This run uses the ASAP7 PDK with modified .lib files. The gates' delay, capacitance and power values were changed, so the results differ from those of the original ASAP7. The other PDK files (.lef, .gds, wire RC) are unchanged.

`src/rtl/ddr_read_arbiter.sv`:
```
// Purpose: arbitrate N loader channels onto one DDR read face with a round-robin
//          pick, per-channel descriptor slots, burst beat tracking and done pulses.
// Latency: conf -> pending +1 cycle -> ddr_conf +2 cycles; pops pass through combinationally.
// Backpressure: the granted channel's pop is forwarded to DDR only while streaming; others see empty.
module ddr_read_arbiter #(
    parameter int NUM_CH       = 4,
    parameter int CH_BITS      = 2,
    parameter int SINGLE_LEN   = 20,
    parameter int DDR_DATA_LEN = 512,
    parameter int DDR_ADDR_LEN = 32
) (
    input  logic                           clk,
    input  logic                           rst,
    output logic [DDR_ADDR_LEN-1:0]        ddr_st_addr_out,
    output logic [SINGLE_LEN-1:0]          ddr_len,
    output logic                           ddr_conf,
    input  logic                           ddr_fifo_empty,
    output logic                           ddr_fifo_req,
    input  logic [DDR_DATA_LEN-1:0]        ddr_fifo_data,
    input  logic [NUM_CH*DDR_ADDR_LEN-1:0] ch_st_addr,
    input  logic [NUM_CH*SINGLE_LEN-1:0]   ch_len,
    input  logic [NUM_CH-1:0]              ch_conf,
    output logic [NUM_CH-1:0]              ch_fifo_empty,
    input  logic [NUM_CH-1:0]              ch_fifo_req,
    output logic [DDR_DATA_LEN-1:0]        ch_fifo_data,
    output logic [NUM_CH-1:0]              ch_busy,
    output logic [NUM_CH-1:0]              ch_done,
    output logic [NUM_CH-1:0]              ch_drop
);

    typedef enum logic [1:0] {
        S_IDLE   = 2'd0,
        S_ISSUE  = 2'd1,
        S_STREAM = 2'd2
    } state_t;

    localparam logic [SINGLE_LEN-1:0] LEN_ONE  = SINGLE_LEN'(1);
    localparam logic [SINGLE_LEN-1:0] LEN_ZERO = '0;

    state_t                    r_state;
    logic [CH_BITS-1:0]        r_grant;
    logic [CH_BITS-1:0]        r_last_grant;
    logic [NUM_CH-1:0]         r_pending;
    logic [NUM_CH-1:0]         r_drop;
    logic [SINGLE_LEN-1:0]     r_beat_cnt;
    logic [SINGLE_LEN-1:0]     r_ddr_len;
    logic [DDR_ADDR_LEN-1:0]   r_ddr_addr;
    logic                      r_ddr_conf;

    // One descriptor slot per channel; only written when the descriptor is accepted.
    logic [DDR_ADDR_LEN-1:0]   r_slot_addr [NUM_CH];
    logic [SINGLE_LEN-1:0]     r_slot_len  [NUM_CH];

    logic [NUM_CH-1:0]         w_grant_oh;
    logic [NUM_CH-1:0]         w_active;
    logic [NUM_CH-1:0]         w_done;
    logic [NUM_CH-1:0]         w_accept;
    logic [NUM_CH-1:0]         w_clear;
    logic [NUM_CH-1:0]         w_empty_view;
    logic                      w_pick_vld;
    logic [CH_BITS-1:0]        w_pick_idx;
    logic                      w_streaming;
    logic                      w_fifo_req;
    logic                      w_pop;
    logic                      w_last_beat;

    assign w_streaming = (r_state == S_STREAM);
    assign w_fifo_req  = w_streaming & ch_fifo_req[r_grant];
    assign w_pop       = w_fifo_req & ~ddr_fifo_empty;
    assign w_last_beat = w_pop & (r_beat_cnt == (r_ddr_len - LEN_ONE));

    // One-hot view of the current grant, qualified by a burst actually being in progress.
    always_comb begin
        w_grant_oh          = '0;
        w_grant_oh[r_grant] = 1'b1;
        w_active            = (r_state != S_IDLE) ? w_grant_oh : '0;
    end

    // Completion pulse: zero-length bursts finish in ISSUE, others on their final pop.
    always_comb begin
        w_done = '0;
        if ((r_state == S_ISSUE) && (r_ddr_len == LEN_ZERO)) begin
            w_done[r_grant] = 1'b1;
        end
        if (w_last_beat) begin
            w_done[r_grant] = 1'b1;
        end
    end

    // A descriptor is taken when its channel is free, or is finishing in this very cycle.
    always_comb begin
        w_accept = ch_conf & ((~r_pending & ~w_active) | w_done);
    end

    // Round-robin search starting one past the last grant, wrapping around.
    always_comb begin
        w_pick_vld = 1'b0;
        w_pick_idx = '0;
        for (int k = 1; k <= NUM_CH; k++) begin
            if (!w_pick_vld &&
                r_pending[CH_BITS'((int'(r_last_grant) + k) % NUM_CH)]) begin
                w_pick_vld = 1'b1;
                w_pick_idx = CH_BITS'((int'(r_last_grant) + k) % NUM_CH);
            end
        end
    end

    // Pending bit of the channel being granted is released as the FSM leaves IDLE.
    always_comb begin
        w_clear = '0;
        if ((r_state == S_IDLE) && w_pick_vld) begin
            w_clear[w_pick_idx] = 1'b1;
        end
    end

    // Only the granted channel sees the real FIFO state, and only during the data phase.
    always_comb begin
        w_empty_view = '1;
        if (w_streaming) begin
            w_empty_view[r_grant] = ddr_fifo_empty;
        end
    end

    // Descriptor slots and the sticky drop flags.
    always_ff @(posedge clk or posedge rst) begin
        if (rst) begin
            r_drop <= '0;
            for (int i = 0; i < NUM_CH; i++) begin
                r_slot_addr[i] <= '0;
                r_slot_len[i]  <= '0;
            end
        end else begin
            r_drop <= r_drop | (ch_conf & ~w_accept);
            for (int i = 0; i < NUM_CH; i++) begin
                if (w_accept[i]) begin
                    r_slot_addr[i] <= ch_st_addr[i*DDR_ADDR_LEN +: DDR_ADDR_LEN];
                    r_slot_len[i]  <= ch_len[i*SINGLE_LEN +: SINGLE_LEN];
                end
            end
        end
    end

    // Burst sequencer: pick a pending channel, issue its burst, count beats to completion.
    always_ff @(posedge clk or posedge rst) begin
        if (rst) begin
            r_state      <= S_IDLE;
            r_grant      <= '0;
            r_last_grant <= CH_BITS'(NUM_CH - 1);
            r_pending    <= '0;
            r_beat_cnt   <= '0;
            r_ddr_len    <= '0;
            r_ddr_addr   <= '0;
            r_ddr_conf   <= 1'b0;
        end else begin
            r_pending <= (r_pending & ~w_clear) | w_accept;
            case (r_state)
                S_IDLE: begin
                    r_ddr_conf <= 1'b0;
                    if (w_pick_vld) begin
                        r_grant      <= w_pick_idx;
                        r_last_grant <= w_pick_idx;
                        r_ddr_addr   <= r_slot_addr[w_pick_idx];
                        r_ddr_len    <= r_slot_len[w_pick_idx];
                        // Zero-length bursts never strobe the DDR face.
                        r_ddr_conf   <= (r_slot_len[w_pick_idx] != LEN_ZERO);
                        r_state      <= S_ISSUE;
                    end
                end
                S_ISSUE: begin
                    r_ddr_conf <= 1'b0;
                    r_beat_cnt <= '0;
                    r_state    <= (r_ddr_len == LEN_ZERO) ? S_IDLE : S_STREAM;
                end
                S_STREAM: begin
                    r_ddr_conf <= 1'b0;
                    if (w_pop) begin
                        r_beat_cnt <= r_beat_cnt + LEN_ONE;
                    end
                    if (w_last_beat) begin
                        r_state <= S_IDLE;
                    end
                end
                default: begin
                    r_ddr_conf <= 1'b0;
                    r_state    <= S_IDLE;
                end
            endcase
        end
    end

    assign ddr_st_addr_out = r_ddr_addr;
    assign ddr_len         = r_ddr_len;
    assign ddr_conf        = r_ddr_conf;
    assign ddr_fifo_req    = w_fifo_req;
    assign ch_fifo_empty   = w_empty_view;
    assign ch_fifo_data    = ddr_fifo_data;
    assign ch_busy         = r_pending | w_active;
    assign ch_done         = w_done;
    assign ch_drop         = r_drop;

endmodule

```
`config.mk`:
```
export PLATFORM = asap7
export DESIGN_NAME = ddr_read_arbiter
export DESIGN_NICKNAME = d
export VERILOG_FILES = /design/src/rtl/ddr_read_arbiter.sv
export SDC_FILE = /design/constraint.sdc
export NUM_CORES = 1
export LEC_CHECK = 0
export ABC_AREA = 1
export BUFFER_PORTS_ARGS = -buffer_cell BUFx4_ASAP7_75t_R
export CORE_AREA = 1.5 1.5 43.3 43.5
export CORNER = TC
export CTS_BUF_LIST = BUFx4_ASAP7_75t_R BUFx8_ASAP7_75t_R
export CTS_CLUSTER_DIAMETER = 10
export CTS_CLUSTER_SIZE = 25
export DETAILED_ROUTE_END_ITERATION = 16
export DIE_AREA = 0 0 44.8 45
export GPL_ROUTABILITY_DRIVEN = 0
export SYNTH_ARGS = -nofsm -noshare
export SYNTH_HDL_FRONTEND = slang
export SYNTH_SLANG_ARGS = --single-unit
export TC_NLDM_LIB_FILES = /design/modified/asap7sc7p5t_AO_RVT_TT_nldm_211120.lib /design/modified/asap7sc7p5t_INVBUF_RVT_TT_nldm_220122.lib /design/modified/asap7sc7p5t_OA_RVT_TT_nldm_211120.lib /design/modified/asap7sc7p5t_SIMPLE_RVT_TT_nldm_211120.lib /design/modified/asap7sc7p5t_SEQ_RVT_TT_nldm_220123.lib
```
`constraint.sdc`:
```
# times in ps, capacitances in fF
create_clock -name clk -period 1632 [get_ports clk]
set_clock_uncertainty 15 [all_clocks]
set_input_delay 81.6 -clock clk [delete_from_list [all_inputs] [get_ports clk]]
set_output_delay 81.6 -clock clk [all_outputs]
set_load 5 [all_outputs]
```
`asap7_excerpts/config.mk`:
```
# Excerpt of asap7/config.mk
# The design's config.mk overrides what is set with ?=.
export DONT_USE_CELLS          = *x1p*_ASAP7* *xp*_ASAP7*
export DONT_USE_CELLS          += SDF* ICG*
export PLACE_DENSITY ?= 0.60
export MIN_ROUTING_LAYER       ?= M2
export MIN_CLK_ROUTING_LAYER   ?= M4
export MAX_ROUTING_LAYER       ?= M7
```
`asap7_excerpts/tech.lef`:
```
# Excerpt of asap7/lef/asap7_tech_1x_201209.lef
LAYER M2
  TYPE ROUTING ;
  DIRECTION HORIZONTAL ;
  WIDTH 0.018 ;
  PITCH 0.045 0.036 ;
END M2
LAYER M3
  TYPE ROUTING ;
  DIRECTION VERTICAL ;
  PITCH 0.036 ;
  WIDTH 0.018 ;
END M3
LAYER M4
  TYPE ROUTING ;
  DIRECTION HORIZONTAL ;
  PITCH 0.048 ;
  WIDTH 0.024 ;
END M4
LAYER M5
  TYPE ROUTING ;
  DIRECTION VERTICAL ;
  PITCH 0.048 ;
  WIDTH 0.024 ;
END M5
LAYER M6
  TYPE ROUTING ;
  DIRECTION HORIZONTAL ;
  PITCH 0.064 ;
  WIDTH 0.032 ;
END M6
LAYER M7
  TYPE ROUTING ;
  DIRECTION VERTICAL ;
  PITCH 0.064 ;
  WIDTH 0.032 ;
  TYPE ROUTING ;
  DIRECTION VERTICAL ;
END M7
# Excerpt of asap7/lef/asap7sc7p5t_28_R_1x_220121a.lef
SITE asap7sc7p5t
  CLASS CORE ;
  SIZE 0.054 BY 0.270 ;
END asap7sc7p5t
```
`asap7_excerpts/setRC.tcl`:
```
# Excerpt of asap7/setRC.tcl
# Resistance in kohm and capacitance in fF, per um of wire. Final timing uses extracted values instead.
set_layer_rc -layer M2 -resistance 4.62311E-02 -capacitance 1.84542E-01
set_layer_rc -layer M3 -resistance 3.63251E-02 -capacitance 1.53955E-01
set_layer_rc -layer M4 -resistance 2.03083E-02 -capacitance 1.89434E-01
set_layer_rc -layer M5 -resistance 1.93005E-02 -capacitance 1.71593E-01
set_layer_rc -layer M6 -resistance 1.18619E-02 -capacitance 1.76146E-01
set_layer_rc -layer M7 -resistance 1.25311E-02 -capacitance 1.47030E-01
set_wire_rc -signal -resistance 3.23151E-02 -capacitance 1.73323E-01
set_wire_rc -clock -resistance 5.13971E-02 -capacitance 1.44549E-01
```
`asap7_excerpts/modified/cells.lib`:
```
/* modified .lib (not the original values) */
/* Excerpt of the modified library that the flow read. Cells: for some kinds of gate, the type with
   the most total area after synthesis of run 1. It also covers part of the worst setup path after
   synthesis of run 1. Some of that path's arcs have their delay table, with only the index points
   near the path's slews and loads. Where several tables fit an arc's edges, the slowest sets its
   delay; tables that set no delay on this path are left out. Further tables are examples, with
   their first few index points only. Units and nominal conditions, the same in each file, are given
   once. Other cells, attributes and tables are omitted. */
/* /design/modified/asap7sc7p5t_AO_RVT_TT_nldm_211120.lib (modified) */
library (asap7sc7p5t_AO_RVT_TT_nldm_211120) {
  delay_model : table_lookup;
  capacitive_load_unit (1,ff);
  leakage_power_unit : "1pW";
  time_unit : "1ps";
  voltage_unit : "1V";
  nom_voltage : 0.7;
  lu_table_template (delay_template_7x7_x1) {
    variable_1 : input_net_transition;
    variable_2 : total_output_net_capacitance;
  }
  cell (AO22x1_ASAP7_75t_R) {
    area : 0.13122;
    leakage_power () {
      value : 95.4172;
    }
    pin (Y) {
      direction : output;
      function : "(A1 * A2) + (B1 * B2)";
      timing () {
        related_pin : "A1";
        timing_sense : positive_unate;
        timing_type : combinational;
        cell_rise (delay_template_7x7_x1) {
          index_1 ("5, 10");
          index_2 ("0.72, 1.44");
          values ( \
            "28.2831, 33.113", \
            "29.8765, 34.7028" \
          );
        }
      }
    }
    pin (A1) {
      direction : input;
      capacitance : 0.362087;
      rise_capacitance : 0.362087;
      fall_capacitance : 0.361554;
    }
    pin (A2) {
      direction : input;
      capacitance : 0.396319;
      rise_capacitance : 0.392131;
      fall_capacitance : 0.396319;
    }
    pin (B1) {
      direction : input;
      capacitance : 0.385024;
      rise_capacitance : 0.385024;
      fall_capacitance : 0.379841;
    }
    pin (B2) {
      direction : input;
      capacitance : 0.410739;
      rise_capacitance : 0.410739;
      fall_capacitance : 0.410542;
    }
  }
}
/* /design/modified/asap7sc7p5t_INVBUF_RVT_TT_nldm_220122.lib (modified) */
library (asap7sc7p5t_INVBUF_RVT_TT_nldm_211120) {
  lu_table_template (delay_template_7x7_x1) {
    variable_1 : input_net_transition;
    variable_2 : total_output_net_capacitance;
  }
  power_lut_template (power_template_7x7_x1) {
    variable_1 : input_transition_time;
    variable_2 : total_output_net_capacitance;
  }
  cell (BUFx2_ASAP7_75t_R) {
    area : 0.0729;
    leakage_power () {
      value : 124.148;
    }
    pin (Y) {
      direction : output;
      function : "A";
      timing () {
        related_pin : "A";
        timing_sense : positive_unate;
        timing_type : combinational;
        cell_fall (delay_template_7x7_x1) {
          index_1 ("10, 20, 40");
          index_2 ("2.88, 5.76, 11.52");
          values ( \
            "25.7794, 31.6218, 42.3651", \
            "29.7692, 35.5372, 46.3938", \
            "37.098, 42.9633, 53.75" \
          );
        }
      }
      internal_power () {
        related_pin : "A";
        rise_power (power_template_7x7_x1) {
          index_1 ("5, 10, 20");
          index_2 ("1.44, 2.88, 5.76");
          values ( \
            "0.121655, 0.127473, 0.132726", \
            "0.119104, 0.124438, 0.130388", \
            "0.113793, 0.117198, 0.121018" \
          );
        }
      }
    }
    pin (A) {
      direction : input;
      capacitance : 0.448794;
      rise_capacitance : 0.448794;
      fall_capacitance : 0.448753;
    }
  }
  cell (INVx1_ASAP7_75t_R) {
    area : 0.04374;
    leakage_power () {
      value : 29.1605;
    }
    pin (Y) {
      direction : output;
      function : "!A";
      timing () {
        related_pin : "A";
        timing_sense : negative_unate;
        timing_type : combinational;
        cell_rise (delay_template_7x7_x1) {
          index_1 ("5, 10, 20, 40");
          index_2 ("0.72, 1.44, 2.88, 5.76");
          values ( \
            "6.56179, 9.34919, 14.7967, 25.6268", \
            "8.26439, 11.0351, 16.4473, 27.3011", \
            "11.0135, 14.5052, 20.1064, 30.8346", \
            "14.9054, 19.6637, 26.8243, 37.9638" \
          );
        }
      }
    }
    pin (A) {
      direction : input;
      capacitance : 0.613729;
      rise_capacitance : 0.613729;
      fall_capacitance : 0.613451;
    }
  }
}
/* /design/modified/asap7sc7p5t_OA_RVT_TT_nldm_211120.lib (modified) */
library (asap7sc7p5t_OA_RVT_TT_nldm_211120) {
  lu_table_template (delay_template_7x7_x1) {
    variable_1 : input_net_transition;
    variable_2 : total_output_net_capacitance;
  }
  cell (OA31x2_ASAP7_75t_R) {
    area : 0.2187;
    pin (Y) {
      direction : output;
      function : "(A1 * B1) + (A2 * B1) + (A3 * B1)";
      timing () {
        related_pin : "A3";
        timing_sense : positive_unate;
        timing_type : combinational;
        cell_fall (delay_template_7x7_x1) {
          index_1 ("10, 20, 40");
          index_2 ("2.88, 5.76, 11.52");
          values ( \
            "21.3551, 25.7183, 33.3301", \
            "23.4766, 27.8425, 35.4594", \
            "27.4111, 31.8166, 39.4715" \
          );
        }
      }
    }
    pin (A1) {
      direction : input;
      capacitance : 0.864121;
      rise_capacitance : 0.848252;
      fall_capacitance : 0.864121;
    }
    pin (A2) {
      direction : input;
      capacitance : 0.868591;
      rise_capacitance : 0.854311;
      fall_capacitance : 0.868591;
    }
    pin (A3) {
      direction : input;
      capacitance : 1.04237;
      rise_capacitance : 1.04237;
      fall_capacitance : 1.04093;
    }
    pin (B1) {
      direction : input;
      capacitance : 0.491764;
      rise_capacitance : 0.491764;
      fall_capacitance : 0.484168;
    }
  }
  cell (OAI21x1_ASAP7_75t_R) {
    area : 0.11664;
    leakage_power () {
      value : 81.2493;
    }
    pin (Y) {
      direction : output;
      function : "(!A1 * !A2) + (!B)";
    }
    pin (A1) {
      direction : input;
      capacitance : 1.09015;
      rise_capacitance : 1.09015;
      fall_capacitance : 1.07511;
    }
    pin (A2) {
      direction : input;
      capacitance : 0.933447;
      rise_capacitance : 0.933447;
      fall_capacitance : 0.933374;
    }
    pin (B) {
      direction : input;
      capacitance : 1.22568;
      rise_capacitance : 1.22358;
      fall_capacitance : 1.22568;
    }
  }
}
/* /design/modified/asap7sc7p5t_SIMPLE_RVT_TT_nldm_211120.lib (modified) */
library (asap7sc7p5t_SIMPLE_RVT_TT_nldm_211120) {
  lu_table_template (delay_template_7x7_x1) {
    variable_1 : input_net_transition;
    variable_2 : total_output_net_capacitance;
  }
  power_lut_template (power_template_7x7_x1) {
    variable_1 : input_transition_time;
    variable_2 : total_output_net_capacitance;
  }
  cell (AND3x1_ASAP7_75t_R) {
    area : 0.08748;
    leakage_power () {
      value : 100.76;
    }
    pin (Y) {
      direction : output;
      function : "(A * B * C)";
      timing () {
        related_pin : "A";
        timing_sense : positive_unate;
        timing_type : combinational;
        cell_rise (delay_template_7x7_x1) {
          index_1 ("5, 10");
          index_2 ("0.72, 1.44, 2.88");
          values ( \
            "30.0074, 35.1893, 44.0513", \
            "31.7826, 37.0293, 45.7895" \
          );
        }
      }
    }
    pin (A) {
      direction : input;
      capacitance : 0.684116;
      rise_capacitance : 0.683358;
      fall_capacitance : 0.684116;
    }
    pin (B) {
      direction : input;
      capacitance : 0.641497;
      rise_capacitance : 0.641497;
      fall_capacitance : 0.627677;
    }
    pin (C) {
      direction : input;
      capacitance : 0.640656;
      rise_capacitance : 0.640656;
      fall_capacitance : 0.625561;
    }
  }
  cell (NAND2x1_ASAP7_75t_R) {
    area : 0.08748;
    pin (Y) {
      direction : output;
      function : "(!A) + (!B)";
      timing () {
        related_pin : "B";
        timing_sense : negative_unate;
        timing_type : combinational;
        cell_fall (delay_template_7x7_x1) {
          index_1 ("5, 10");
          index_2 ("0.72, 1.44");
          values ( \
            "5.28306, 7.01441", \
            "6.59642, 8.32235" \
          );
        }
      }
    }
    pin (A) {
      direction : input;
      capacitance : 1.0892;
      rise_capacitance : 1.0892;
      fall_capacitance : 1.04937;
    }
    pin (B) {
      direction : input;
      capacitance : 1.08936;
      rise_capacitance : 1.08773;
      fall_capacitance : 1.08936;
    }
  }
  cell (NAND3x1_ASAP7_75t_R) {
    area : 0.16038;
    leakage_power () {
      value : 86.5696;
    }
    pin (Y) {
      direction : output;
      function : "(!A) + (!B) + (!C)";
      internal_power () {
        related_pin : "C";
        rise_power (power_template_7x7_x1) {
          index_1 ("5, 10, 20");
          index_2 ("0.72, 1.44");
          values ( \
            "0.318425, 0.318394", \
            "0.312402, 0.313904", \
            "0.309033, 0.307541" \
          );
        }
      }
    }
    pin (A) {
      direction : input;
      capacitance : 1.42294;
      rise_capacitance : 1.42174;
      fall_capacitance : 1.42294;
    }
    pin (B) {
      direction : input;
      capacitance : 1.38636;
      rise_capacitance : 1.38636;
      fall_capacitance : 1.32789;
    }
    pin (C) {
      direction : input;
      capacitance : 1.3288;
      rise_capacitance : 1.3288;
      fall_capacitance : 1.2648;
    }
  }
  cell (NOR2x1_ASAP7_75t_R) {
    area : 0.08748;
    leakage_power () {
      value : 78.7803;
    }
    pin (Y) {
      direction : output;
      function : "(!A * !B)";
      timing () {
        related_pin : "A";
        timing_sense : negative_unate;
        timing_type : combinational;
        cell_fall (delay_template_7x7_x1) {
          index_1 ("10, 20");
          index_2 ("1.44, 2.88");
          values ( \
            "17.7405, 24.2696", \
            "22.5047, 29.1772" \
          );
        }
      }
    }
    pin (A) {
      direction : input;
      capacitance : 1.1015;
      rise_capacitance : 1.06012;
      fall_capacitance : 1.1015;
    }
    pin (B) {
      direction : input;
      capacitance : 1.1189;
      rise_capacitance : 1.1189;
      fall_capacitance : 1.11618;
    }
  }
  cell (OR3x1_ASAP7_75t_R) {
    area : 0.08748;
    leakage_power () {
      value : 72.1141;
    }
    pin (Y) {
      direction : output;
      function : "(A) + (B) + (C)";
      timing () {
        related_pin : "A";
        timing_sense : positive_unate;
        timing_type : combinational;
        cell_fall (delay_template_7x7_x1) {
          index_1 ("20, 40");
          index_2 ("0.72, 1.44");
          values ( \
            "25.5041, 28.5889", \
            "30.2102, 33.3647" \
          );
        }
      }
    }
    pin (A) {
      direction : input;
      capacitance : 0.550103;
      rise_capacitance : 0.550103;
      fall_capacitance : 0.548153;
    }
    pin (B) {
      direction : input;
      capacitance : 0.514348;
      rise_capacitance : 0.503821;
      fall_capacitance : 0.514348;
    }
    pin (C) {
      direction : input;
      capacitance : 0.514614;
      rise_capacitance : 0.503105;
      fall_capacitance : 0.514614;
    }
  }
  cell (TIEHIx1_ASAP7_75t_R) {
    area : 0.04374;
    leakage_power () {
      value : 0.815455;
    }
    pin (H) {
      direction : output;
      function : "1";
    }
  }
  cell (XOR2x2_ASAP7_75t_R) {
    area : 0.16038;
    leakage_power () {
      value : 222.544;
    }
    pin (Y) {
      direction : output;
      function : "(A * !B) + (!A * B)";
      timing () {
        related_pin : "A";
        timing_sense : negative_unate;
        timing_type : combinational;
        when : "B";
        cell_rise (delay_template_7x7_x1) {
          index_1 ("5, 10");
          index_2 ("1.44, 2.88");
          values ( \
            "23.4815, 26.264", \
            "24.6726, 27.4502" \
          );
        }
      }
    }
    pin (A) {
      direction : input;
      capacitance : 0.976087;
      rise_capacitance : 0.889496;
      fall_capacitance : 0.976087;
    }
    pin (B) {
      direction : input;
      capacitance : 1.03035;
      rise_capacitance : 1.03035;
      fall_capacitance : 1.0222;
    }
  }
}
/* /design/modified/asap7sc7p5t_SEQ_RVT_TT_nldm_220123.lib (modified) */
library (asap7sc7p5t_SEQ_RVT_TT_nldm_220123) {
  lu_table_template (delay_template_7x7) {
    variable_1 : input_net_transition;
    variable_2 : total_output_net_capacitance;
  }
  power_lut_template (passive_power_template_7x1) {
    variable_1 : input_transition_time;
  }
  cell (DFFASRHQNx1_ASAP7_75t_R) {
    area : 0.37908;
    leakage_power () {
      value : 190.446;
    }
    pin (QN) {
      direction : output;
      function : "IQN";
      timing () {
        related_pin : "CLK";
        timing_sense : non_unate;
        timing_type : rising_edge;
        cell_fall (delay_template_7x7) {
          index_1 ("5, 10, 20");
          index_2 ("0.72, 1.44");
          values ( \
            "59.6406, 66.2716", \
            "61.5917, 68.238", \
            "65.4191, 72.0673" \
          );
        }
      }
    }
    pin (CLK) {
      direction : input;
      capacitance : 0.388835;
      rise_capacitance : 0.388835;
      fall_capacitance : 0.387321;
      internal_power () {
        when : "(!D * !RESETN * !SETN * !QN)";
        rise_power (passive_power_template_7x1) {
          index_1 ("5, 10, 20");
          values ( \
            "0.162879, 0.161106, 0.158129" \
          );
        }
      }
    }
    pin (D) {
      direction : input;
      capacitance : 0.47181;
      rise_capacitance : 0.47181;
      fall_capacitance : 0.469354;
    }
    pin (RESETN) {
      direction : input;
      capacitance : 0.621424;
      rise_capacitance : 0.621424;
      fall_capacitance : 0.619352;
    }
    pin (SETN) {
      direction : input;
      capacitance : 0.906738;
      rise_capacitance : 0.904882;
      fall_capacitance : 0.906738;
    }
    ff (IQN,IQNN) {
      clear : "!SETN";
      clocked_on : "CLK";
      next_state : "!D";
      preset : "!RESETN";
    }
  }
}
```
(results with the modified .lib)
**Use of the excerpt's cells after synthesis of run 1**

Instances and area:

| library cell | count | area of all instances (um^2) |
|---|---|---|
| DFFASRHQNx1 | 295 | 111.829 |
| BUFx2 | 589 | 42.938 |
| NAND3x1 | 245 | 39.293 |
| NAND2x1 | 406 | 35.517 |
| OAI21x1 | 281 | 32.776 |
| INVx1 | 390 | 17.059 |
| AO22x1 | 64 | 8.398 |
| OR3x1 | 65 | 5.686 |
| XOR2x2 | 34 | 5.453 |
| NOR2x1 | 16 | 1.400 |
| AND3x1 | 10 | 0.875 |
| OA31x2 | 1 | 0.219 |
| TIEHIx1 | 1 | 0.044 |
| other types (18) | 182 | 19.916 |
| total | 2579 | 321.402 |

**Slew, load and delay along the worst setup path after synthesis of run 1**

No wires, ideal clock.

- Path kind: register to output
- Clock arrival at the launching flip-flop: 0.0 ps

Arc by arc:

| library cell | timing arc | edge in and out | input transition (ps) | load (fF) | cell delay (ps) |
|---|---|---|---|---|---|
| DFFASRHQNx1 | CLK -> QN | rise -> fall | 0.0 | 0.45 | 55.2 |
| BUFx2 | A -> Y | fall -> fall | 21.4 | 4.78 | 34.1 |
| NAND2x1 | B -> Y | fall -> rise | 22.9 | 1.52 | 14.5 |
| NOR2x1 | A -> Y | rise -> fall | 17.4 | 2.42 | 25.8 |
| NAND2x1 | B -> Y | fall -> rise | 31.4 | 2.44 | 20.0 |
| INVx1 | A -> Y | rise -> fall | 23.9 | 2.38 | 16.8 |
| NAND2x1 | A -> Y | fall -> rise | 19.9 | 2.54 | 18.8 |
| XOR2x2 | A -> Y | rise -> fall | 24.7 | 0.98 | 22.2 |
| XOR2x2 | A -> Y | fall -> rise | 7.6 | 1.09 | 23.4 |
| NAND2x1 | B -> Y | rise -> fall | 8.6 | 0.61 | 6.0 |
| INVx1 | A -> Y | fall -> rise | 6.4 | 1.09 | 8.5 |
| NAND2x1 | A -> Y | rise -> fall | 11.5 | 1.56 | 9.4 |
| OA31x2 | A3 -> Y | fall -> fall | 12.8 | 5.93 | 26.5 |
| OR3x1 | A -> Y | fall -> fall | 21.0 | 0.61 | 25.3 |
| INVx1 | A -> Y | fall -> rise | 10.4 | 5.00 | 24.6 |

- Data arrival time: 331.1 ps
- Data required time: 1535.4 ps
- Path slack: 1204.3 ps

(results with the modified .lib)
==> results.tsv, run 1 <==
metric	value	unit
Gates resized, CTS repair	0	
grt total ovfl	0	
Routed M4 length	2305	um
Post-Syn Instances	2579	
Top Family by Delay on Critical Path	simple AND/OR/NAND/NOR gates	
cell repeated most along the worst path	NAND2x1	
Leakage	0.1614	uW
M3 Use GR	9.306	%
Finished Cell Area	346.9	um2
Starting Density	18.40	%
vias in the first global route	19060	
row cnt	155	
maximum fanout along the worst path	40	
M3 routed WL	3857	um
R2R setup slack	817	ps
DP Area	325.5	um2
critical-path cell list	INVx1 > NAND2x1 > NAND2x1 > NAND2x1 > NAND2x1 > OR3x1 > BUFx3 > NAND2x2 > INVx3 > NAND2x1 > INVx1 > AO22x1 > OR3x1 > OA21x2	
Slew Viols, Final	0	
ANT nets after route	0	
final setup fails	0	
CTS Buf Count	20	
CTS Root Cell	BUFx8	
Data required, critical path	1708	ps
DRT Wirelength	12230	um
initial detailed-routing violation count	330	
final hold vios	0	
synth top area cells	DFFASRHQNx1 35%, BUFx2 13%, NAND3x1 12%	
routed vias/inst	6.960	
fin nets	3491	
H-tree depth	1	
Clk Latency, worst-skew pair	98	ps
simple-gate share of the synthesized area	26.29	%
I/O Buffers	288	
largest net degree at the start of global routing	101	
WL per Instance	3.867	um
Synth Area per Inst	0.1246	um2
# IOs	1313	
first-pass GRT wire length	15890	um
global route hottest layer	M2	
status	completed	
adder-cell area share of the yosys netlist	0	%
clock-pin slew on the worst setup and hold paths	29	ps
largest family of logic cells by synthesized area	simple AND/OR/NAND/NOR gates	
Cell Pwr Density	3679	nW/um2
RSZ-0062 raised after global routing	no	
post-synth top area cell	DFFASRHQNx1	
worst reg2reg path depth	14	
f_max	1226	MHz
Die Y	45	um
Clock Path Buffers	3	
worst slew pin tran	308.4	ps
clock sinks	295	
crit-path max cell delay	139	ps
M2 WL	4150	um
GR Util M4	6.164	%
WHS Path Cells	4	
r2r endpoint	ddr_st_addr_out[17]$_DFFE_PP0P_	
CTS Hold Bufs	208	
Core Area	1747	um2
Max stage delay cell, worst path	DFFASRHQNx1	
Synth Register Bits	295	
Peak VDD IR	1.930	mV
source of the worst hold timing path	ch_st_addr[118]	
sequential area share after synthesis	34.79	%
Remaining DRCs	0	
HP Class	input pin to flip-flop	
critical path type	flip-flop to flip-flop	
Hold Path End	r_slot_addr[22]$_DFFE_PP0P_	
max_cap viols	0	
total chip power	1276	uW
fin util	19.86	%
TritonRoute pass-1 iters	4	
compound-cell area share of the yosys netlist	15.39	%
Die X	44.80	um
setup TNS	0	ps
Post-CTS Setup Inserts	0	
post-DP HPWL	9801	um
die area	2016	um2
Tmin final	815.5	ps
Rel. slew slack	3.625	%
Tcrit/Tclk final	49.97	%
Arr. time, crit path	891	ps
Vias	22000	
unique cell type count in the Yosys netlist	31	
All-Layer GR Usage	6.904	%
grt M2 use	14.03	%
share of layout cells above drive strength 1	24.67	%
crit end category	flip-flop	
Layout area overhead	7.920	%
Mapped Area	321.4	um2
area share of xor/xnor cells in the synthesized design	1.747	%
worst r2r src	r_last_grant[0]$_DFFE_PP1P_	
YS warnings	1	
ANT cells	0	
fraction of synthesized cell area taken by the top area cell type	34.79	%
CTS tree	built	
Bufs and invs on worst path	4	
Startpoint Class	flip-flop	
WHS	7.157	ps
[layout by cell type, fill, tap and decap left out, drive strengths merged]
master / instances
OA21: 57
BUF: 549
AOI21: 1
NAND3: 245
AO21: 18
OR3: 65
NOR2: 16
TIEHI: 295
XNOR2: 1
AO22: 64
OA31: 1
INV: 410
NAND2: 407
XOR2: 34
OA211: 1
CKINVDC: 3
AND3: 10
DFFASRHQN: 295
OR4: 7
OR2: 10
AOI22: 1
OAI21: 281
OAI22: 2
[layout make-up]
class | instances | area, um2
clock buffer | 20 | 3.499
timing repair buffer | 529 | 47.53
inverter | 398 | 17.89
sequential | 295 | 111.8
multi-input combinational | 1221 | 139.6
tie | 295 | 12.90
tap | 388 | 11.31
fill | 7335 | 1400
clock inverter | 15 | 2.304
[where the power goes]
group          leakage (uW)  total [uW]  internal, uW  switching (uW)
Clock               0.00565         111          34.4            76.7
Combinational         0.123         907           259             647
Sequential           0.0330         258           210            48.4
Total                 0.161        1280           504             773
[how the worst max path moves through the flow]
stage                                           start                               to  slack, ps  cells past startpoint
after floorplan                                   rst      r_last_grant[0]$_DFFE_PP1P_        612                      1
after global placement    r_last_grant[0]$_DFFE_PP1P_  ddr_st_addr_out[13]$_DFFE_PP0P_        837                     14
after detailed placement  r_last_grant[0]$_DFFE_PP1P_  ddr_st_addr_out[17]$_DFFE_PP0P_        832                     14
after CTS                 r_last_grant[0]$_DFFE_PP1P_  ddr_st_addr_out[17]$_DFFE_PP0P_        828                     14
after global routing      r_last_grant[0]$_DFFE_PP1P_   ddr_st_addr_out[8]$_DFFE_PP0P_        779                     13
final                     r_last_grant[0]$_DFFE_PP1P_  ddr_st_addr_out[17]$_DFFE_PP0P_        817                     14
[layer usage]
layer | share of wire [%] | vias to the layer above
M4 | 19 | 829
M1 | - | 7581
M6 | 6.6 | 32
M2 | 34 | 11790
M7 | 0.033 | -
M3 | 32 | 1280
M5 | 9.0 | 488
[worst register-to-register path, stage delays in order, from the launching register on]
cell and delay, ps:
DFFASRHQNx1 139, INVx1 45, NAND2x1 27, NAND2x1 16
NAND2x1 15, NAND2x1 9, OR3x1 23, BUFx3 61
NAND2x2 123, INVx3 82, NAND2x1 34, INVx1 68
AO22x1 118, OR3x1 26, OA21x2 13
[sequential cells by signal (all words and copies together), names as in the netlist]
signal	flops
r_slot_addr	128
r_slot_len	80
ddr_st_addr_out	32
ddr_len	20
r_beat_cnt	20
ch_drop	4
r_pending	4
r_grant	2
r_last_grant	2
r_state	2
ddr_conf	1
[stage by stage]
stage                     instances  worst slack [ps]
final                          3161             816.5
after global routing           3161             779.3
after CTS                      3155             828.4
after detailed placement       2912             831.6
after global placement         2912             836.7
after floorplan                2873             612.5
[Yosys cell counts, drive strengths merged]
cell       count
BUF          664
NAND2        407
INV          398
DFFASRHQN    295
OAI21        281
NAND3        245
OR3           65
AO22          64
OA21          57
XOR2          34
AO21          18
NOR2          16
AND3          10
OR2           10
OR4            7
OAI22          2
AOI21          1
AOI22          1
OA211          1
OA31           1
TIEHI          1
XNOR2          1
[logic make-up (layout without fill, tap and decap cells)]
kind of cell | Yosys count | in the layout
AO/OA/AOI/OAI | 426 | 426
XOR/XNOR | 35 | 35
buffers and inverters | 1062 | 962
flip-flops | 295 | 295
other | 1 | 295
AND/OR/NAND/NOR | 760 | 760
No activity file was read; power rests on OpenSTA's default activity.
==> inputs of run 2 (changes only) <==
- clock period: 1632 -> 819 ps (I/O delays scaled with it)
(results with the modified .lib)
==> run 2 against run 1 <==
Against the previous run: sequential share of layout area decreased by 3.5 points; largest power group unchanged; largest cell class unchanged; cell count increased by 17%; combinational power increased by 110%; wire length increased by 3.0%; critical path type unchanged.
==> results.tsv, run 2 (synthesized netlist as in run 1, its figures left out) <==
metric	value	unit	change
status	completed		unchanged
r2r endpoint	ddr_st_addr_out[26]$_DFFE_PP0P_		was ddr_st_addr_out[17]$_DFFE_PP0P_
f_max	1619	MHz	was 1226 MHz
Peak VDD IR	5.379	mV	was 1.930 mV
TritonRoute pass-1 iters	6		was 4
first-pass GRT wire length	16560	um	was 15890 um
CTS tree	built		unchanged
crit end category	flip-flop		unchanged
Leakage	0.2088	uW	was 0.1614 uW
ANT cells	0		unchanged
Hold Path End	r_slot_len[42]$_DFFE_PP0P_		was r_slot_addr[22]$_DFFE_PP0P_
worst r2r src	r_last_grant[0]$_DFFE_PP1P_		unchanged
share of layout cells above drive strength 1	36.83	%	was 24.67%
# IOs	1313		unchanged
source of the worst hold timing path	ch_len[22]		was ch_st_addr[118]
die area	2016	um2	unchanged
maximum fanout along the worst path	22		was 40
CTS Root Cell	BUFx8		unchanged
All-Layer GR Usage	7.126	%	was 6.904%
initial detailed-routing violation count	377		was 330
commonest non-fill, non-tap cell in the layout	BUFx2		was NAND2x1
vias in the first global route	21130		was 19060
Slew Viols, Final	0		unchanged
Clock Path Buffers	3		unchanged
routed vias/inst	6.600		was 6.960
clock-pin slew on the worst setup and hold paths	26	ps	was 29 ps
Tmin final	617.6	ps	was 815.5 ps
CTS Buf Count	27		was 20
Largest register FFs	128		unchanged
largest net degree at the start of global routing	100		was 101
fin nets	4018		was 3491
WL per Instance	3.409	um	was 3.867 um
final setup fails	0		unchanged
DRT Wirelength	12600	um	was 12230 um
Remaining DRCs	0		unchanged
Clk Latency, worst-skew pair	100	ps	was 98 ps
H-tree depth	1		unchanged
RSZ-0062 raised after global routing	no		unchanged
worst slew pin tran	271.1	ps	was 308.4 ps
Rel. slew slack	15.27	%	was 3.625%
Vias	24390		was 22000
row cnt	155		unchanged
Tcrit/Tclk final	75.41	%	was 49.97%
post-DP HPWL	9908	um	was 9801 um
grt total ovfl	0		unchanged
Post-CTS Setup Inserts	0		unchanged
ANT nets after route	0		unchanged
final hold vios	0		unchanged
setup TNS	0	ps	unchanged
Data required, critical path	884	ps	was 1708 ps
total chip power	2737	uW	was 1276 uW
Cell Pwr Density	7027	nW/um2	was 3679 nW/um2
Startpoint Class	flip-flop		unchanged
Die Y	45	um	unchanged
critical path type	flip-flop to flip-flop		unchanged
largest register by flop count	r_slot_addr		unchanged
commonest cells after routing, fill and taps aside	728 x BUFx2, 406 x NAND2x1, 384 x INVx1, 295 x DFFASRHQNx1, 295 x TIEHIx1		was 406 x NAND2x1, 384 x INVx1, 295 x DFFASRHQNx1, 295 x TIEHIx1, 288 x BUFx4
Layout area overhead	21.20	%	was 7.920%
R2R setup slack	201	ps	was 817 ps
Starting Density	18.40	%	unchanged
WHS	7.219	ps	was 7.157 ps
clock sinks	295		unchanged
WHS Path Cells	6		was 4
Core Area	1747	um2	unchanged
I/O Buffers	288		unchanged
Die X	44.80	um	unchanged
HP Class	input pin to flip-flop		unchanged
max_cap viols	0		unchanged
worst reg2reg path depth	14		unchanged
Arr. time, crit path	683	ps	was 891 ps
run 2: cell count changes in the layout (fill, tap and decap cells not counted), moves of 2 or more:
cell / change
BUFx8: +8
INVx8: +3
INVx4: -4
CKINVDCx11: +2
BUFx2: +514
BUFx6f: +3
BUFx16f: +2
CKINVDCx10: +3
run 2: power breakdown:
part | internal, uW | switching [uW] | total, uW
Sequential | 418 | 97.6 | 516
Clock | 99.3 | 194 | 294
Combinational | 598 | 1330 | 1930
run 2: how the worst max path moves through the flow:
| stage | depth (start not counted) | to | slack (ps) | from |
|---|---|---|---|---|
| 2_1_floorplan | 1 | r_last_grant[0]$_DFFE_PP1P_ | 300 | rst |
| 6_report | 14 | ddr_st_addr_out[26]$_DFFE_PP0P_ | 201 | r_last_grant[0]$_DFFE_PP1P_ |
| 5_1_grt | 14 | ddr_st_addr_out[26]$_DFFE_PP0P_ | 183 | r_last_grant[0]$_DFFE_PP1P_ |
| 3_3_place_gp | 13 | ddr_st_addr_out[22]$_DFFE_PP0P_ | 212 | r_last_grant[0]$_DFFE_PP1P_ |
| 4_1_cts | 14 | ddr_st_addr_out[26]$_DFFE_PP0P_ | 208 | r_last_grant[0]$_DFFE_PP1P_ |
| 3_5_place_dp | 14 | ddr_st_addr_out[19]$_DFFE_PP0P_ | 211 | r_last_grant[0]$_DFFE_PP1P_ |
run 2: routing by layer:
| metal | global-route usage [%] | vias to the layer above | wire (um) |
|---|---|---|---|
| M2 | 13.99 | 13010 | 4189 |
| M1 | - | 8642 | - |
| M3 | 10.20 | 1412 | 4260 |
| M5 | 2.836 | 482 | 1031 |
| M4 | 6.393 | 811 | 2324 |
| M6 | 4.404 | 30 | 786 |
| M7 | 0 | - | 3 |
run 2: cell type report:
cell class | count | area (um2)
clock buffer | 27 | 4.724
timing repair buffer | 1049 | 86.26
fill | 7487 | 1357
inverter | 398 | 17.95
tap | 388 | 11.31
multi-input combinational | 1221 | 139.6
tie | 295 | 12.90
clock inverter | 22 | 4.986
sequential | 295 | 111.8
run 2: critical path, stage by stage, from the launching register on:
cell and delay, ps:
DFFASRHQNx1 138, INVx1 44, NAND2x1 26, NAND2x1 16, NAND2x1 16, INVx1 14
OR3x1 27, OAI21x1 14, BUFx3 63, NAND2x1 15, INVx1 58, BUFx3 55
AO22x1 43, OR3x1 17, OA21x2 16
run 2: timing repair:
item	4_1_cts	5_1_grt
setup endpoints to repair	0	0
endpoints found under the hold margin	290	67
hold buffers	595	134
run 2: through the flow:
| stage | instances | setup slack (ps) | utilization, % | area [um2] |
|---|---|---|---|---|
| detailed placement | 2915 | 210.9 | 18.66 | 326.0 |
| global route | 3695 | 182.7 | 22.30 | 389.5 |
| floorplan | 2873 | 300.0 | - | 334.3 |
| global placement | 2915 | 212.4 | 18.66 | 326.0 |
| CTS | 3559 | 207.8 | 21.70 | 379.1 |
| finish | 3695 | 201.4 | 22.30 | 389.5 |
==> inputs of run 3 (changes only) <==
- ABC_AREA: 1 -> 0
- clock period: 819 -> 560 ps (I/O delays scaled with it)
(results with the modified .lib)
==> run 3 against run 2 <==
Against the previous run: sequential cell count stayed put; design area is 7.5% lower; die area stayed put; synthesized cell count is 23% lower; register-to-register slack worse by 190 ps; critical path depth is 4 lower; the flow now finishes with violations (negative setup slack); combinational power is 87% lower; sequential share of layout area is 2.3 points higher; non-clock buffer count is 320 higher; total power is 63% lower; clock-buffer cell count is 2 higher; highest routed layer unchanged; first-iteration DRC count is 1.3% higher.
==> results.tsv, run 3 <==
metric	value	unit	change
RSZ-0062 raised after global routing	yes		was no
Cell Pwr Density	2796	nW/um2	was 7027 nW/um2
Slew Viols, Final	0		unchanged
clock sinks	295		unchanged
Bufs and invs on worst path	2		was 5
Largest register FFs	128		unchanged
grt total ovfl	0		unchanged
TritonRoute pass-1 iters	4		was 6
critical-path cell list	AND4x2 > AND4x2 > BUFx6f > OA211x2 > AOI21x1 > OR5x1 > NOR3x1 > AO21x2 > AND3x1 > BUFx6f		was INVx1 > NAND2x1 > NAND2x1 > NAND2x1 > INVx1 > OR3x1 > OAI21x1 > BUFx3 > NAND2x1 > INVx1 > BUFx3 > AO22x1 > OR3x1 > OA21x2
vias in the first global route	18080		was 21130
total chip power	1007	uW	was 2737 uW
final setup fails	3		was 0
Clk Latency, worst-skew pair	108	ps	was 100 ps
YS warnings	1		unchanged
setup TNS	-13.13	ps	was 0 ps
most common cell in the netlist	BUFx2		unchanged
I/O Buffers	288		unchanged
fin nets	3793		was 4018
largest net degree at the start of global routing	124		was 100
Vias	23260		was 24390
first-pass GRT wire length	14000	um	was 16560 um
Max stage delay cell, worst path	DFFASRHQNx1		unchanged
Top Family by Delay on Critical Path	simple AND/OR/NAND/NOR gates		was buffers and inverters
# IOs	1313		unchanged
Rel. slew slack	9.867	%	was 15.27%
largest register by flop count	r_slot_addr		unchanged
CTS Root Cell	BUFx8		unchanged
Post-Syn Instances	1997		was 2579
commonest non-fill, non-tap cell in the layout	BUFx2		unchanged
Leakage	0.2432	uW	was 0.2088 uW
Die Y	45	um	unchanged
WL per Instance	3.334	um	was 3.409 um
crit end category	output port		was flip-flop
Tcrit/Tclk final	101.4	%	
worst path setup slack after routing	-7.634	ps	was 201.4 ps
f_max	1762	MHz	
ANT nets after route	0		unchanged
critical path type	flip-flop to output port		was flip-flop to flip-flop
Core Area	1747	um2	unchanged
max_cap viols	0		unchanged
Arr. time, crit path	525	ps	was 683 ps
Async SR Flop Fraction	100.0	%	unchanged
CTS tree	built		unchanged
synth top area cells	DFFASRHQNx1 42%, BUFx2 16%, OA21x2 10%		was DFFASRHQNx1 35%, BUFx2 13%, NAND3x1 12%
post-DP HPWL	8313	um	was 9908 um
Synth Register Bits	295		unchanged
Data required, critical path	517	ps	was 884 ps
Peak VDD IR	1.470	mV	was 5.379 mV
HP Class	input pin to flip-flop		unchanged
maximum fanout along the worst path	6		was 22
H-tree depth	1		unchanged
dominant synthesized flop cell	DFFASRHQNx1		unchanged
share of layout cells above drive strength 1	61.08	%	was 36.83%
sequential area share after synthesis	41.95	%	was 34.79%
crit-path max cell delay	79	ps	was 138 ps
Mapped Area	266.6	um2	was 321.4 um2
Clock Path Buffers	3		unchanged
Synth Area per Inst	0.1335	um2	was 0.1246 um2
routed vias/inst	6.706		was 6.600
R2R setup slack	11	ps	was 201 ps
Layout area overhead	35.15	%	was 21.20%
unique cell type count in the Yosys netlist	41		was 31
clock-pin slew on the worst setup and hold paths	27	ps	was 26 ps
row cnt	155		unchanged
failing checks	negative setup slack		
die area	2016	um2	unchanged
status	finished with violations		was completed
initial detailed-routing violation count	382		was 377
commonest cells in the netlist	568 x BUFx2, 299 x NAND2x1, 295 x DFFASRHQNx1		was 589 x BUFx2, 406 x NAND2x1, 390 x INVx1
Startpoint Class	flip-flop		unchanged
All-Layer GR Usage	5.987	%	was 7.126%
ANT cells	0		unchanged
Tmin final	567.6	ps	
fraction of synthesized cell area taken by the top area cell type	41.95	%	was 34.79%
Starting Density	15.26	%	was 18.40%
final hold vios	0		unchanged
worst slew pin tran	288.4	ps	was 271.1 ps
Die X	44.80	um	unchanged
CTS Buf Count	27		unchanged
commonest cells after routing, fill and taps aside	1010 x BUFx2, 299 x NAND2x1, 295 x DFFASRHQNx1, 295 x TIEHIx1, 284 x BUFx4		was 728 x BUFx2, 406 x NAND2x1, 384 x INVx1, 295 x DFFASRHQNx1, 295 x TIEHIx1
Remaining DRCs	0		unchanged
DRT Wirelength	11560	um	was 12600 um
post-synth top area cell	DFFASRHQNx1		unchanged
==> run 3: metal layers <==
layer | track usage, % | up-vias | wire [um]
M1 | - | 7887 | -
M3 | 8.232 | 1812 | 4236
M7 | 0.08254 | - | 19
M4 | 5.002 | 867 | 2116
M5 | 3.166 | 466 | 1045
M6 | 3.332 | 30 | 598
M2 | 11.97 | 12200 | 3548
==> run 3: final timing paths <==
path                                                 from  cells past startpoint                              to
setup / recovery                   ddr_len[7]$_DFFE_PP0P_                     10                      ch_done[2]
hold / removal                             ch_st_addr[64]                      6     r_slot_addr[32]$_DFFE_PP0P_
setup reg to reg                   ddr_len[0]$_DFFE_PP0P_                     12      r_slot_len[60]$_DFFE_PP0P_
hold reg to reg            ddr_st_addr_out[1]$_DFFE_PP0P_                      2  ddr_st_addr_out[1]$_DFFE_PP0P_
max in group asynchronous                             rst                      7    r_slot_addr[123]$_DFFE_PP0P_
min in group asynchronous                             rst                      6      r_slot_len[69]$_DFFE_PP0P_
==> run 3: power by group <==
| group | switching [uW] | internal, uW | total (uW) |
|---|---|---|---|
| sequential | 33.2 | 312 | 346 |
| clock | 268 | 148 | 416 |
| combinational | 103 | 143 | 246 |
| total | 404 | 603 | 1010 |
==> run 3: what timing repair did <==
item                                   CTS  global route
gates resized for setup                 13             2
setup endpoints to repair                4            12
setup buffers                           20             3
hold buffers                           492           519
pin swaps                                4             3
endpoints found under the hold margin  304           303
==> run 3: worst min-delay path, stage by stage <==
cell and delay [ps]:
BUFx2 16, BUFx2 19, BUFx4 28, BUFx2 23, OA21x2 17, BUFx2 18
==> run 3: cell families (layout without fill, tap and decap cells) <==
family	Yosys count	after routing	synth area share, %
compound gates	414	414	17.13
simple gates	524	524	17.78
xor+xnor	38	38	2.286
other cells	1	295	0.01641
buf+inv	725	1515	20.83
flops	295	295	41.95
==> run 3: per-stage QoR <==
stage,utilization [%],worst slack (ps),instance area (um2),cells,hold slack (ps)
floorplan,-,53.99,279.4,2291,16.87
global placement,15.70,21.81,274.3,2387,41.10
detailed placement,15.70,18.14,274.3,2387,41.10
CTS,18.43,-14.14,322.0,2947,-72.88
global route,20.62,-30.50,360.2,3469,-0.4372
finish,20.62,-7.634,360.2,3469,9.609
==> run 3: area by class of cell <==
class	instances	area (um2)
clock buffers	29	5.074
clock inverters	19	4.564
fillers	6856	1387
inverters	98	4.418
multi-input cells	976	99.33
flip-flops and latches	295	111.8
well taps	388	11.31
tie cells	295	12.90
repair buffers	1369	110.8
